--- config.mk ---
export PLATFORM = ihp-sg13g2
export DESIGN_NAME = bcd_operand_entry
export DESIGN_NICKNAME = d
export VERILOG_FILES = /design/src/rtl/bcd_operand_entry_pkg.sv /design/src/rtl/bcd_operand_entry_bcd2bin.sv /design/src/rtl/bcd_operand_entry.sv
export SDC_FILE = /design/constraint.sdc
export NUM_CORES = 1
export LEC_CHECK = 0
export BUFFER_PORTS_ARGS = -buffer_cell sg13g2_buf_2
export CAP_MARGIN = 0
export CORE_MARGIN = 35
export CORE_UTILIZATION = 55
export CTS_BUF_LIST = sg13g2_buf_16
export CTS_CLUSTER_DIAMETER = 40
export DETAILED_ROUTE_END_ITERATION = 10
export PLACE_DENSITY = 0.92
export SLEW_MARGIN = 30
export SYNTH_ARGS = -nofsm -noshare
export SYNTH_HDL_FRONTEND = slang
export SYNTH_SLANG_ARGS = --single-unit
--- constraint.sdc ---
create_clock -name clk -period 2.1 [get_ports clk]
set_clock_uncertainty 0.2 [all_clocks]
set_input_delay 0.105 -clock clk [delete_from_list [all_inputs] [get_ports clk]]
set_output_delay 0.105 -clock clk [all_outputs]
set_load 0.02 [all_outputs]
--- src/rtl/bcd_operand_entry_pkg.sv ---
// Shared key codes, FSM state type and digit limits for the decimal operand entry path.
package bcd_operand_entry_pkg;

    localparam logic [3:0] KEY_ENTER = 4'hA;
    localparam logic [3:0] KEY_BKSP  = 4'hB;
    localparam logic [3:0] KEY_CLR   = 4'hC;

    // Largest decimal digit code; anything above is a command or ignored.
    localparam logic [3:0] KEY_DIGIT_MAX = 4'd9;

    // Number of decimal digits the entry buffer can hold.
    localparam logic [1:0] MAX_DIGITS = 2'd2;

    typedef enum logic {
        ST_ENTRY = 1'b0,
        ST_HOLD  = 1'b1
    } state_e;

    function automatic logic is_digit(input logic [3:0] code);
        return code <= KEY_DIGIT_MAX;
    endfunction

endpackage

--- src/rtl/bcd_operand_entry_bcd2bin.sv ---
// Combinational two-digit BCD (tens/ones) to binary converter.
module bcd2bin #(
    parameter int unsigned BIN_W = 7
) (
    input  logic [3:0]       tens,
    input  logic [3:0]       ones,
    output logic [BIN_W-1:0] bin
);

    logic [BIN_W-1:0] tens_ext;
    logic [BIN_W-1:0] ones_ext;

    // tens*10 built from shifts: (tens<<3) + (tens<<1), then add ones.
    always_comb begin
        tens_ext = BIN_W'(tens);
        ones_ext = BIN_W'(ones);
        bin      = (tens_ext << 3) + (tens_ext << 1) + ones_ext;
    end

endmodule

--- src/rtl/bcd_operand_entry.sv ---
// Keypad front end: collects up to two decimal digits, shows them as BCD,
// and on ENTER presents the binary operand over a valid/ready handshake.
module bcd_operand_entry
    import bcd_operand_entry_pkg::*;
#(
    parameter int unsigned BIN_W = 7
) (
    input  logic             clk,
    input  logic             rst_n,
    input  logic             key_valid,
    input  logic [3:0]       key_code,
    output logic [3:0]       disp_left,
    output logic [3:0]       disp_right,
    output logic [1:0]       digit_cnt,
    output logic [BIN_W-1:0] value,
    output logic             value_valid,
    input  logic             value_ready,
    output logic             err
);

    state_e           state_q, state_d;
    logic [3:0]       left_q, left_d;
    logic [3:0]       right_q, right_d;
    logic [1:0]       cnt_q, cnt_d;
    logic [BIN_W-1:0] value_q, value_d;
    logic             valid_q, valid_d;
    logic             err_q, err_d;
    logic [BIN_W-1:0] conv_bin;

    bcd2bin #(
        .BIN_W(BIN_W)
    ) u_bcd2bin (
        .tens(left_q),
        .ones(right_q),
        .bin (conv_bin)
    );

    // Next-state decode for the entry FSM, digit shift register and handshake.
    always_comb begin
        state_d = state_q;
        left_d  = left_q;
        right_d = right_q;
        cnt_d   = cnt_q;
        value_d = value_q;
        valid_d = valid_q;
        err_d   = 1'b0;

        unique case (state_q)
            ST_ENTRY: begin
                if (key_valid) begin
                    if (is_digit(key_code)) begin
                        if (cnt_q < MAX_DIGITS) begin
                            left_d  = right_q;
                            right_d = key_code;
                            cnt_d   = cnt_q + 2'd1;
                        end else begin
                            err_d = 1'b1;
                        end
                    end else begin
                        case (key_code)
                            KEY_ENTER: begin
                                if (cnt_q == 2'd0) begin
                                    err_d = 1'b1;
                                end else begin
                                    value_d = conv_bin;
                                    valid_d = 1'b1;
                                    state_d = ST_HOLD;
                                end
                            end
                            KEY_BKSP: begin
                                if (cnt_q != 2'd0) begin
                                    right_d = left_q;
                                    left_d  = 4'd0;
                                    cnt_d   = cnt_q - 2'd1;
                                end
                            end
                            KEY_CLR: begin
                                left_d  = '0;
                                right_d = '0;
                                cnt_d   = '0;
                            end
                            default: ;
                        endcase
                    end
                end
            end
            ST_HOLD: begin
                // Keys are never accepted here, even in the handshake cycle.
                if (key_valid) begin
                    err_d = 1'b1;
                end
                if (valid_q && value_ready) begin
                    valid_d = 1'b0;
                    left_d  = '0;
                    right_d = '0;
                    cnt_d   = '0;
                    state_d = ST_ENTRY;
                end
            end
            default: state_d = ST_ENTRY;
        endcase
    end

    // State and registered outputs; async reset discards any entry or pending operand.
    always_ff @(posedge clk or negedge rst_n) begin
        if (!rst_n) begin
            state_q <= ST_ENTRY;
            left_q  <= '0;
            right_q <= '0;
            cnt_q   <= '0;
            value_q <= '0;
            valid_q <= 1'b0;
            err_q   <= 1'b0;
        end else begin
            state_q <= state_d;
            left_q  <= left_d;
            right_q <= right_d;
            cnt_q   <= cnt_d;
            value_q <= value_d;
            valid_q <= valid_d;
            err_q   <= err_d;
        end
    end

    assign disp_left   = left_q;
    assign disp_right  = right_q;
    assign digit_cnt   = cnt_q;
    assign value       = value_q;
    assign value_valid = valid_q;
    assign err         = err_q;

endmodule
# Yosys cells after proc, flatten, opt, wreduce, memory -nomap -nowiden

Index checks and enable logic that the tools add are counted.
Widths: inputs -> output; s select.

Register bits: 20
Input bits: 8
Output and inout bits: 19
Word-level logic and storage cells: 72

Add/subtract/negate cells: 4
$lt $le $gt $ge: 2
Equality and inequality tests: 11
Multiplexer cells: 39
Bitwise operators: 3
Reduce and logical (&&, ||, !) cells: 6

Operators by type and width:

| cell                | count |
|---|---|
| $mux 4              | 9 |
| $pmux 4 s2          | 4 |
| $mux 1              | 16 |
| $reduce_and 5->1    | 3 |
| $eq 4x4->1 const B  | 3 |
| $mux 2              | 5 |
| $pmux 2 s2          | 2 |
| $add 7x4->7         | 1 |
| $add 7x5->7         | 1 |
| $ne 2x2->1 const B  | 3 |
| $pmux 1 s2          | 3 |
| $le 4x4->1 const B  | 1 |
| $ne 2x1->1 const B  | 2 |
| $ne 4x2->1 const B  | 1 |
| $ne 4x4->1 const B  | 1 |
| $ne 3x3->1 const B  | 1 |
| $not 1->1           | 3 |
| $add 2x1->2 const B | 1 |
| $logic_not 2->1     | 1 |
| $lt 2x2->1 const B  | 1 |
| $reduce_bool 2->1   | 1 |
| $sub 2x1->2 const B | 1 |
| $logic_and 1x1->1   | 1 |

# Longest topological paths before layout

Gate-level depths: netlist of the first run.

Word-level depth: 6
Gate-level depth with buffers: 7
Depth with buffers taken out: 5

# Modules after synthesis

Synthesis of the first run repeated with hierarchy kept, for this count alone.

Cells, all modules: 152
Area total of the unflattened synthesis: 2433.0 um2

By module, submodules not included:

| module            | instances | cells an instance | area an instance (um2) | sequential area each (um2) |
|---|---|---|---|---|
| bcd_operand_entry | 1         | 96                | 1810.7                 | 979.8 |
| bcd2bin           | 1         | 56                | 622.3                  | 0.0 |

# Worst setup path after synthesis of the first run

No wires, ideal clock.

Kind: register to register
From: register right_q[3], in the netlist disp_right[3]
To: register value_q[6], in the netlist value[6]
Setup time: 0.122 ns
Data arrival time: 1.044 ns
Required time: 1.778 ns
Slack: 0.735 ns
Stages on the path, launching flop included: 7
Path buffers: 1
Period minus slack after synthesis: 1.365 ns
Path through: dfrbpq_1 -> buf_8 -> xnor2_1 -> and4_1 -> mux2_1 -> nor3_2 -> a21oi_2

Longest elaborated chain between the ends: 1

Ends and longest elaborated chain:

| item                   | RTL line                        | source |
|---|---|---|
| from (decl)            | bcd_operand_entry.sv:23         | `logic [3:0] right_q, right_d;` |
| from (signal assigned) | bcd_operand_entry.sv:117        | `right_q <= right_d;` |
| $add 7x4->7            | bcd_operand_entry_bcd2bin.sv:17 | `bin = (tens_ext << 3) + (tens_ext << 1) + ones_ext;` |
| to (signal assigned)   | bcd_operand_entry.sv:119        | `value_q <= value_d;` |
| to (decl)              | bcd_operand_entry.sv:25         | `logic [BIN_W-1:0] value_q, value_d;` |

No other way between the ends.
A chain may end at the register's enable or synchronous reset.

# Worst setup path in the final report of the first run

From: register state_q
To: register left_q[0], in the netlist disp_left[0]

Longest elaborated chain between the ends: 3
Elaborated cells between the ends (all ways): 8
Classes of those cells: eq/ne (5); mux (1); bitwise (1); reduce/logical (1)

Ends and longest elaborated chain:

| item                                                | RTL line                 | source |
|---|---|---|
| from (decl)                                         | bcd_operand_entry.sv:21  | `state_e state_q, state_d;` |
| from (signal assigned)                              | bcd_operand_entry.sv:115 | `state_q <= state_d;` |
| $not 1->1 (no source line)                          | -                        |  |
| $ne 4x2->1 (no source line) (tied with other cells) | -                        |  |
| $reduce_and 5->1 (no source line)                   | -                        |  |
| to (signal assigned)                                | bcd_operand_entry.sv:116 | `left_q <= left_d;` |
| to (decl)                                           | bcd_operand_entry.sv:22  | `logic [3:0] left_q, left_d;` |

Several ways; a longest one is shown, not always the timed one.

==> results of run 1 <==
==> cell families after synthesis <==
logic type | after synthesis
xor gates and xnor gates | 9
DFF | 20
muxes | 15
and+or+nand+nor | 60
buffers and inverters | 17
AOI/OAI and AO/OA | 30
==> power by group through the flow <==
stage / clock network (uW) / registers [uW] / logic (uW)
after CTS: 464 / 868 / 818
after global placement: 0 / 862 / 794
final: 459 / 868 / 805
after detailed placement: 0 / 871 / 809
after global routing: 480 / 887 / 887
after floorplan: 0 / 906 / 547
==> repair_timing <==
item / CTS / global route
hold buffers: 1 / 0
gates resized for setup: 0 / 0
endpoints found under the hold margin: 1 / 0
==> through the flow <==
stage | std cells | util | worst slack, ns | hold slack, ns
floorplan | 151 | - | 0.735 | -0.00487
detailed placement | 178 | 0.657 | 0.540 | 0.0687
global route | 184 | 0.717 | 0.433 | 0.0283
global placement | 178 | 0.657 | 0.612 | 0.0709
finish | 184 | 0.717 | 0.516 | 0.0252
CTS | 184 | 0.717 | 0.524 | 0.0225
==> worst max-delay path, delay by kind of cell (launching register included) <==
kind	cells	cell delay, ns
compound gates	1	0.14
buf+inv	1	0.23
flops	1	0.24
mux	1	0.22
simple gates	2	0.43
==> cell usage in the layout (no fill, tap or decap), types with 4 or more instances in the layout <==
| master | count |
|---|---|
| xnor2_1 | 7 |
| nand2_1 | 7 |
| buf_2 | 26 |
| and2_1 | 7 |
| buf_1 | 12 |
| or2_1 | 4 |
| inv_1 | 6 |
| dfrbpq_1 | 20 |
| nor2b_1 | 8 |
| nor2_1 | 9 |
| mux2_1 | 13 |
| o21ai_1 | 10 |
| a22oi_1 | 4 |
| buf_16 | 5 |
| a21oi_1 | 10 |
| nand2b_1 | 5 |
==> cell type report <==
| class | instances | area [um^2] | share of cell area |
|---|---|---|---|
| Multi-Input combinational cell | 114 | 1300 | 0.451 |
| Sequential cell | 20 | 980 | 0.341 |
| Timing Repair Buffer | 39 | 339 | 0.118 |
| Clock buffer | 5 | 227 | 0.0789 |
| Inverter | 6 | 32.7 | 0.0114 |
==> path summary, 6_finish.rpt <==
check,start,endpoint,slack (ns),cells past startpoint
setup / recovery,state_q,disp_left[0],0.52,5
max in group asynchronous,rst_n,value[6],1.19,3
min in group clk,value_ready,state_q,0.03,3
hold / removal,rst_n,disp_left[3],0.03,1
setup reg to reg,state_q,disp_left[0],0.52,5
hold reg to reg,value[3],value[3],0.11,2
==> registers in the layout, indices dropped and copies added, names as in the netlist <==
signal       flops
value            7
disp_left        4
disp_right       4
digit_cnt        2
err              1
state_q          1
value_valid      1
==> layer usage <==
metal   global-route usage  share of wire  vias to the layer above
Metal4                   0          0.029                        0
Metal5                   0              0                        -
Metal2              0.0960           0.56                      509
Metal3              0.0557           0.41                       28
Metal1                   -              -                      602
==> metrics.md, run 1 <==
| Metric | Value |
|---|---|
| P_sw | `657 uW` |
| Worst Hold Class | `in2async` |
| Detailed placement HPWL | `about 3900 um` |
| Syn-to-layout area delta | `17.6%` |
| Outcome | `completed` |
| # setup viols final | `0` |
| Slew @ Worst Pin | `between 0.3 and 0.4 ns` |
| Die Wd | `about 140 um` |
| Tot GR Track Use | `0.0368` |
| Num CTS Buffers | `5` |
| Initial Util | `0.610` |
| Maximum clock rate | `about 630 MHz` |
| Core box area | `between 0.004 and 0.005 mm^2` |
| Pleak | `around 0.091 uW` |
| Flop pwr share | `0.407` |
| Metal3 Wirelength | `around 2000 um` |
| DR WL/cell | `26.5 um` |
| Vias/cell | `around 6.2` |
| Slew headroom | `0.849` |
| Worst skew pair latency | `around 0.13 ns` |
| FP Rows | `16` |
| Syn Nets | `roughly 160` |
| Root Buffer | `buf_16` |
| Compound-Gate Fraction of Synth Area | `0.125` |
| Via count | `roughly 1100` |
| Die Footprint | `0.0187 mm^2` |
| Critical Path End Type | `flop` |
| Worst Setup Start Kind | `flop` |
| Post-synthesis mux area share | `0.113` |
| Combinational power share | `0.378` |
| Largest net degree at the start of global routing | `9` |
| Nets | `between 150 and 200` |
| Crit-path max FO | `8` |
| Clk buf depth | `2` |
| Antenna violations before repair | `0` |
| IO Count | `27` |
| Metal4 wire length | `approximately 140 um` |
| Hold Vio Cnt, Final | `0` |
| Cell count after synthesis | `151` |
| Overflow after GRT | `0` |
| Tap cells | `0` |
| Switching share of power | `0.308` |
| Max-fanout violation count | `0` |
| Die height | `around 140 um` |
| Tcrit/Tclk final | `0.754` |
| Wire length on Metal2 | `~2700 um` |
| Vias in the first global route | `roughly 1200` |
| Most common cell in the netlist | `dfrbpq_1` |
| Worst VDD drop | `between 0.003 and 0.004 V` |
| Total wire length after detailed routing | `between 4000 and 5000 um` |
| DRC | `0` |
| Largest family of logic cells by synthesized area | `simple AND/OR/NAND/NOR gates` |
| Synth warnings | `1` |
| Setup Buffers After CTS | `0` |
| Htree depth | `2` |
| Cell Chain, Critical Path | `nor3_1 -> o21ai_1 -> nand2_1 -> buf_1 -> mux2_1` |
| Clock share of power | `0.215` |
| Prevailing post-synth register cell | `dfrbpq_1` |
| Worst Setup Path Type | `reg2reg` |
| CTS tree | `done` |
| Global-route wire length before repair | `between 7000 and 8000 um` |
| Largest cells by area after synthesis | `dfrbpq_1 (40%), mux2_1 (9.7%), xnor2_1 (4.2%)` |
| FF+latch count, synth | `20` |
| DRT Pass-1 Iters | `4` |
| Iteration-0 DRC Markers | `71` |
| Sequential area share after synthesis | `0.401` |
| RSZ-0062 raised after global routing | `no` |
| Port Buf Inserts | `26` |
| Post-synthesis xor/xnor area fraction | `0.0535` |
| CP Data Required Time | `between 1.5 and 2 ns` |
| Synth unique cells | `33` |
| Leading area contributor after synthesis | `dfrbpq_1` |
| Fin. max-slew vios | `0` |
| Crit path max-delay cell type | `nor3_1` |
| Total power | `roughly 2100 uW` |
| Placed cell areas | `0.00263 mm^2` |
| Final ANT Viol Nets | `0` |
| Gpl congestion | `~0.50` |
| Top-area cell type share of the netlist area | `0.401` |
| PwrDens | `around 740 mW/mm^2` |
| Synthesized area | `around 0.0024 mm^2` |
| TNS Setup | `0 ns` |
| CTS sink cnt | `20` |
| Biggest cell delay along the critical path | `approximately 0.34 ns` |
| Worst path arrival time | `1.39 ns` |
| Syn Area/Cell | `between 15 and 20 um^2` |
| Antenna cells | `0` |
| Share of cells above drive strength 1 | `0.212` |
| Fill cell count | `196` |
| Most instantiated cells after synthesis | `dfrbpq_1 (20), mux2_1 (13), a21oi_1 (10), o21ai_1 (10), nor2_1 (9)` |
| Simple-gate share of the synthesized area | `0.238` |
| Clk slew on worst S/H paths | `0.02 ns` |
| Pint | `1470 uW` |
| Tmin final | `between 1.5 and 2 ns` |
| Design Area, Final | `0.00287 mm^2` |
| Max_cap viols | `0` |
No activity file was read; power rests on OpenSTA's default activity.
==> run 2: changes to the inputs <==
--- a/config.mk
+++ b/config.mk
@@ -8,11 +8,11 @@
 export BUFFER_PORTS_ARGS = -buffer_cell sg13g2_buf_2
 export CAP_MARGIN = 0
 export CORE_MARGIN = 35
-export CORE_UTILIZATION = 55
+export CORE_UTILIZATION = 51
 export CTS_BUF_LIST = sg13g2_buf_16
 export CTS_CLUSTER_DIAMETER = 40
 export DETAILED_ROUTE_END_ITERATION = 10
-export PLACE_DENSITY = 0.92
+export PLACE_DENSITY = 0.89
 export SLEW_MARGIN = 30
 export SYNTH_ARGS = -nofsm -noshare
 export SYNTH_HDL_FRONTEND = slang
==> constraint.sdc (replaced) <==
create_clock -name clk -period 1.3 [get_ports clk]
set_clock_uncertainty 0.2 [all_clocks]
set_input_delay 0.065 -clock clk [delete_from_list [all_inputs] [get_ports clk]]
set_output_delay 0.065 -clock clk [all_outputs]
set_load 0.02 [all_outputs]
==> metrics.md, run 2 (synthesized netlist as in run 1, its figures left out) <==
| Metric | Value |
|---|---|
| Delay-heaviest family, CP | `simple AND/OR/NAND/NOR gates` |
| Core box area | `between 0.004 and 0.005 mm^2` |
| Iteration-0 DRC Markers | `98` |
| Root Buffer | `buf_16` |
| Slew @ Worst Pin | `about 0.22 ns` |
| DRC | `0` |
| Htree depth | `2` |
| Clk slew on worst S/H paths | `approximately 0.020 ns` |
| Tmin final | `roughly 1.2 ns` |
| Tcrit/Tclk final | `0.960` |
| Max-fanout violation count | `0` |
| Die Footprint | `between 0.015 and 0.02 mm^2` |
| Initial Util | `0.550` |
| Antenna cells | `0` |
| Syn-to-layout area delta | `26.8%` |
| FP Rows | `17` |
| Nets | `around 220` |
| Final Core Density | `0.698` |
| Worst path arrival time | `1.06 ns` |
| Max_cap viols | `0` |
| Biggest cell delay along the critical path | `0.24 ns` |
| Global-route wire length before repair | `8480 um` |
| Final ANT Viol Nets | `0` |
| Clk buf depth | `2` |
| Num CTS Buffers | `5` |
| Via count | `between 1000 and 1500` |
| Critical Path End Type | `flop` |
| DR WL/cell | `27.4 um` |
| Slew headroom | `0.911` |
| Worst Hold Class | `in2reg` |
| Die height | `about 140 um` |
| Largest net degree at the start of global routing | `9` |
| Share of cells above drive strength 1 | `0.245` |
| Maximum clock rate | `801 MHz` |
| Worst VDD drop | `~0.0060 V` |
| Vias/cell | `roughly 6.2` |
| Hold Vio Cnt, Final | `0` |
| Total wire length after detailed routing | `5700 um` |
| # setup viols final | `0` |
| Placed cell areas | `roughly 0.0027 mm^2` |
| Most frequent cells in the layout | `buf_2 (32), buf_1 (24), dfrbpq_1 (18)` |
| Tot GR Track Use | `0.0383` |
| Metal4 Track Usage GR | `0.00272` |
| Pleak | `0.108 uW` |
| Worst skew pair latency | `approximately 0.13 ns` |
| Multi-input gate area | `0.00131 mm^2` |
| Worst Setup Path Type | `reg2reg` |
| Cell Chain, Critical Path | `nand2b_2 -> nor4_2 -> buf_1 -> nand2b_1 -> a221oi_1 -> a21oi_1` |
| Outcome | `completed` |
| Detailed placement HPWL | `approximately 4300 um` |
| Vias in the first global route | `about 1300` |
| WHS | `0.0165 ns` |
| DRT Pass-1 Iters | `4` |
| Crit path max-delay cell type | `nor4_2` |
| Port Buf Inserts | `26` |
| Design Area, Final | `0.00310 mm^2` |
| CTS sink cnt | `20` |
| Overflow after GRT | `0` |
| CP Data Required Time | `approximately 1.1 ns` |
| Max reg flops | `7` |
| Bufs and invs on worst path | `1` |
| Fin. max-slew vios | `0` |
| Antenna violations before repair | `0` |
| Most Used Layer, Global Route | `Metal2` |
| PwrDens | `roughly 1200 mW/mm^2` |
| GR Metal3 Demand/Resource | `0.0557` |
| Tap cells | `0` |
| CTS tree | `done` |
| Area occupied by registers | `a little under 0.001 mm^2` |
| Fill cell count | `210` |
| Worst Setup Start Kind | `flop` |
| IO Count | `27` |
| Most common cell after layout, fill and taps aside | `buf_2` |
| Metal2 GRT Util | `0.0998` |
| Gpl congestion | `0.492` |
| Crit-path max FO | `4` |
| Die Wd | `~140 um` |
-- run 2: cell count changes in the layout (fill, tap and decap cells not counted), sizes merged --
cell / previous run / this run
dlygate4sd3: 1 / 3
buf: 43 / 62
inv: 6 / 9
-- run 2: path summary, 6_finish.rpt --
check / startpoint / endpoint / slack, ns / depth (start not counted)
min in group asynchronous: rst_n / digit_cnt[0] / 0.34 / 2
min reg2reg: value[3] / value[3] / 0.10 / 2
max: state_q / value[5] / 0.05 / 6
min: value_ready / state_q / 0.02 / 3
max reg2reg: state_q / value[5] / 0.05 / 6
max in group asynchronous: rst_n / value[2] / 0.33 / 3
-- run 2: metal layers --
| layer | part of all wire | wire (um) |
|---|---|---|
| Metal2 | 0.53 | 3040 |
| Metal4 | 0.073 | 418 |
| Metal5 | 0 | 0 |
| Metal3 | 0.39 | 2250 |
-- run 2: per-stage QoR --
stage                     power, uW  worst slack, ns   TNS, ns  instances
after floorplan                2350          0.00311         0        151
after global placement         2740           0.0577         0        190
after detailed placement       2790         -0.00242  -0.00242        190
after CTS                      3580         0.000994         0        201
after global routing           3820          -0.0162   -0.0242        208
final                          3620           0.0523         0        208
-- run 2: final cells by class --
type / instances / share of cell area
inverter: 6 / 0.0105
clock inverter: 3 / 0.00527
timing repair buffer: 60 / 0.170
multi-input combinational: 114 / 0.423
clock buffer: 5 / 0.0732
sequential: 20 / 0.317
-- run 2: power breakdown --
group / switching (uW) / internal (uW) / total (uW)
clock network: 200 / 566 / 766
registers: 152 / 1210 / 1370
logic: 792 / 694 / 1490
-- run 2: worst reg2reg max path: cells and delay by family, from the launching register on --
family          cells  stage delay, ns
compound gates      2            0.17
simple gates        3            0.43
flops               1            0.20
buf+inv             1            0.13
-- run 2: repair_timing --
action,4_1_cts,5_1_grt
hold endpoints to repair,6,0
hold buffers,3,0
resized for setup,0,7
setup endpoints to repair,0,12
setup buffers,0,7
==> run 3: changes to the inputs <==
--- a/config.mk
+++ b/config.mk
@@ -8,11 +8,11 @@
 export BUFFER_PORTS_ARGS = -buffer_cell sg13g2_buf_2
 export CAP_MARGIN = 0
 export CORE_MARGIN = 35
-export CORE_UTILIZATION = 51
+export CORE_UTILIZATION = 55
 export CTS_BUF_LIST = sg13g2_buf_16
 export CTS_CLUSTER_DIAMETER = 40
 export DETAILED_ROUTE_END_ITERATION = 10
-export PLACE_DENSITY = 0.89
+export PLACE_DENSITY = 0.92
 export SLEW_MARGIN = 30
 export SYNTH_ARGS = -nofsm -noshare
 export SYNTH_HDL_FRONTEND = slang
==> constraint.sdc (replaced) <==
create_clock -name clk -period 1.4 [get_ports clk]
set_clock_uncertainty 0.2 [all_clocks]
set_input_delay 0.07 -clock clk [delete_from_list [all_inputs] [get_ports clk]]
set_output_delay 0.07 -clock clk [all_outputs]
set_load 0.02 [all_outputs]
==> metrics.md, run 3 (synthesized netlist as in run 1, its figures left out) <==
| Metric | Value |
|---|---|
| Total wire length after detailed routing | `approximately 5800 um` |
| Worst Hold Class | `in2reg` |
| Place WS | `~0.070 ns` |
| Tcrit/Tclk final | `0.966` |
| Nets | `207` |
| Antenna violations before repair | `0` |
| CP Data Required Time | `between 1 and 1.5 ns` |
| Gpl congestion | `0.486` |
| RSZ-0062 raised after global routing | `no` |
| Biggest cell delay along the critical path | `around 0.35 ns` |
| Multi-input gate area | `about 0.0013 mm^2` |
| PwrDens | `around 1100 mW/mm^2` |
| Bufs and invs on worst path | `3` |
| Area occupied by registers | `around 980 um^2` |
| Worst VDD drop | `around 0.0081 V` |
| Worst Setup Start Kind | `primary input` |
| Delay-heaviest family, CP | `buffers and inverters` |
| FP Rows | `16` |
| Global-route wire length before repair | `~8500 um` |
| Hold Vio Cnt, Final | `0` |
| Most frequent cells in the layout | `buf_2 (31), dfrbpq_1 (19), buf_1 (16)` |
| Num CTS Buffers | `5` |
| Htree depth | `2` |
| Fin worst setup slack | `approximately 0.047 ns` |
| Clk slew on worst S/H paths | `0.02 ns` |
| Vias in the first global route | `approximately 1200` |
| Die Wd | `about 140 um` |
| Worst path arrival time | `~1.2 ns` |
| Fill cell count | `approximately 170` |
| Cell Chain, Critical Path | `dlygate4sd3_1 -> buf_2 -> nand3_1 -> o21ai_1 -> nand2_2 -> buf_2 -> mux2_1` |
| Via count | `around 1300` |
| Clk buf depth | `2` |
| TNS Setup | `0 ns` |
| Worst Setup Path Type | `in2reg` |
| # setup viols final | `0` |
| Port Buf Inserts | `26` |
| DRC | `0` |
| CP most frequent cell | `buf_2` |
| Die Footprint | `0.0187 mm^2` |
| DR WL/cell | `between 20 and 30 um` |
| Outcome | `completed` |
| Share of cells above drive strength 1 | `0.244` |
| Tot GR Track Use | `0.0421` |
| Maximum clock rate | `739 MHz` |
| Slew @ Worst Pin | `0.206 ns` |
| Iteration-0 DRC Markers | `100` |
| Final std cells w/o fill | `197` |
| Initial Util | `0.610` |
| Overflow after GRT | `0` |
| Detailed placement HPWL | `around 4200 um` |
| Fin. max-slew vios | `0` |
| Vias/cell | `6.66` |
| Tmin final | `about 1.4 ns` |
| Most common cell after layout, fill and taps aside | `buf_2` |
| IO Count | `27` |
| CTS sink cnt | `20` |
| Worst skew pair latency | `about 0.13 ns` |
| Final ANT Viol Nets | `0` |
| Tap cells | `0` |
| DRT Pass-1 Iters | `4` |
| Critical Path End Type | `flop` |
| Core box area | `between 0.004 and 0.005 mm^2` |
| Pleak | `around 0.086 uW` |
| Slew headroom | `0.918` |
| Root Buffer | `buf_16` |
| Max reg flops | `7` |
| Total power | `between 3000 and 4000 uW` |
| Die height | `around 140 um` |
| Antenna cells | `0` |
| Crit path max-delay cell type | `dlygate4sd3_1` |
| Largest net degree at the start of global routing | `9` |
| CTS tree | `done` |
| Syn-to-layout area delta | `23.4%` |
| Max-fanout violation count | `0` |
| Max_cap viols | `0` |
| Placed cells | `about 190` |
| Crit-path max FO | `7` |
-- run 3: power breakdown --
group	switching (uW)	total, uW	internal, uW
logic	747	1370	621
clock network	178	697	519
registers	140	1270	1130
total	1070	3330	2270
-- run 3: worst min-delay path, cell delays in order --
cell,delay (ns)
buf_2,0.08
and3_1,0.09
mux2_1,0.12
-- run 3: final timing paths --
check | depth (start not counted) | slack (ns) | start | endpoint
min in group asynchronous | 2 | 0.31 | rst_n | disp_right[3]
max | 7 | 0.05 | value_ready | disp_right[2]
max in group asynchronous | 3 | 0.41 | rst_n | value[6]
min | 3 | 0.07 | key_code[3] | disp_right[3]
max reg2reg | 7 | 0.05 | state_q | value[5]
min reg2reg | 2 | 0.11 | value[3] | value[3]
-- run 3: cell type report --
cell class / instances / area share
clock buffers: 5 / 0.0752
inverters: 6 / 0.0108
repair buffers: 52 / 0.158
multi-input cells: 114 / 0.431
flip-flops and latches: 20 / 0.326
-- run 3: routing by layer --
layer	share of wire	routed length, um	vias up	GRT usage
Metal5	0	0	-	0
Metal4	0.060	346	0	0.00148
Metal3	0.39	2230	67	0.0575
Metal2	0.55	3180	614	0.116
Metal1	-	-	631	-
-- run 3: what timing repair did --
action | CTS | global route
setup buffers | 0 | 2
gates resized for setup | 0 | 3
hold endpoints to repair | 5 | 0
hold buffers | 3 | 0
setup endpoints to repair | 0 | 8
-- run 3: stage by stage --
| stage | hold slack [ns] | instance area (um^2) | utilization |
|---|---|---|---|
| floorplan | -0.0399 | 2440 | - |
| global placement | 0.0331 | 2710 | 0.677 |
| CTS | 0.0670 | 2990 | 0.746 |
| global route | 0.0709 | 3020 | 0.753 |
| finish | 0.0702 | 3020 | 0.753 |
| detailed placement | 0.0328 | 2710 | 0.677 |
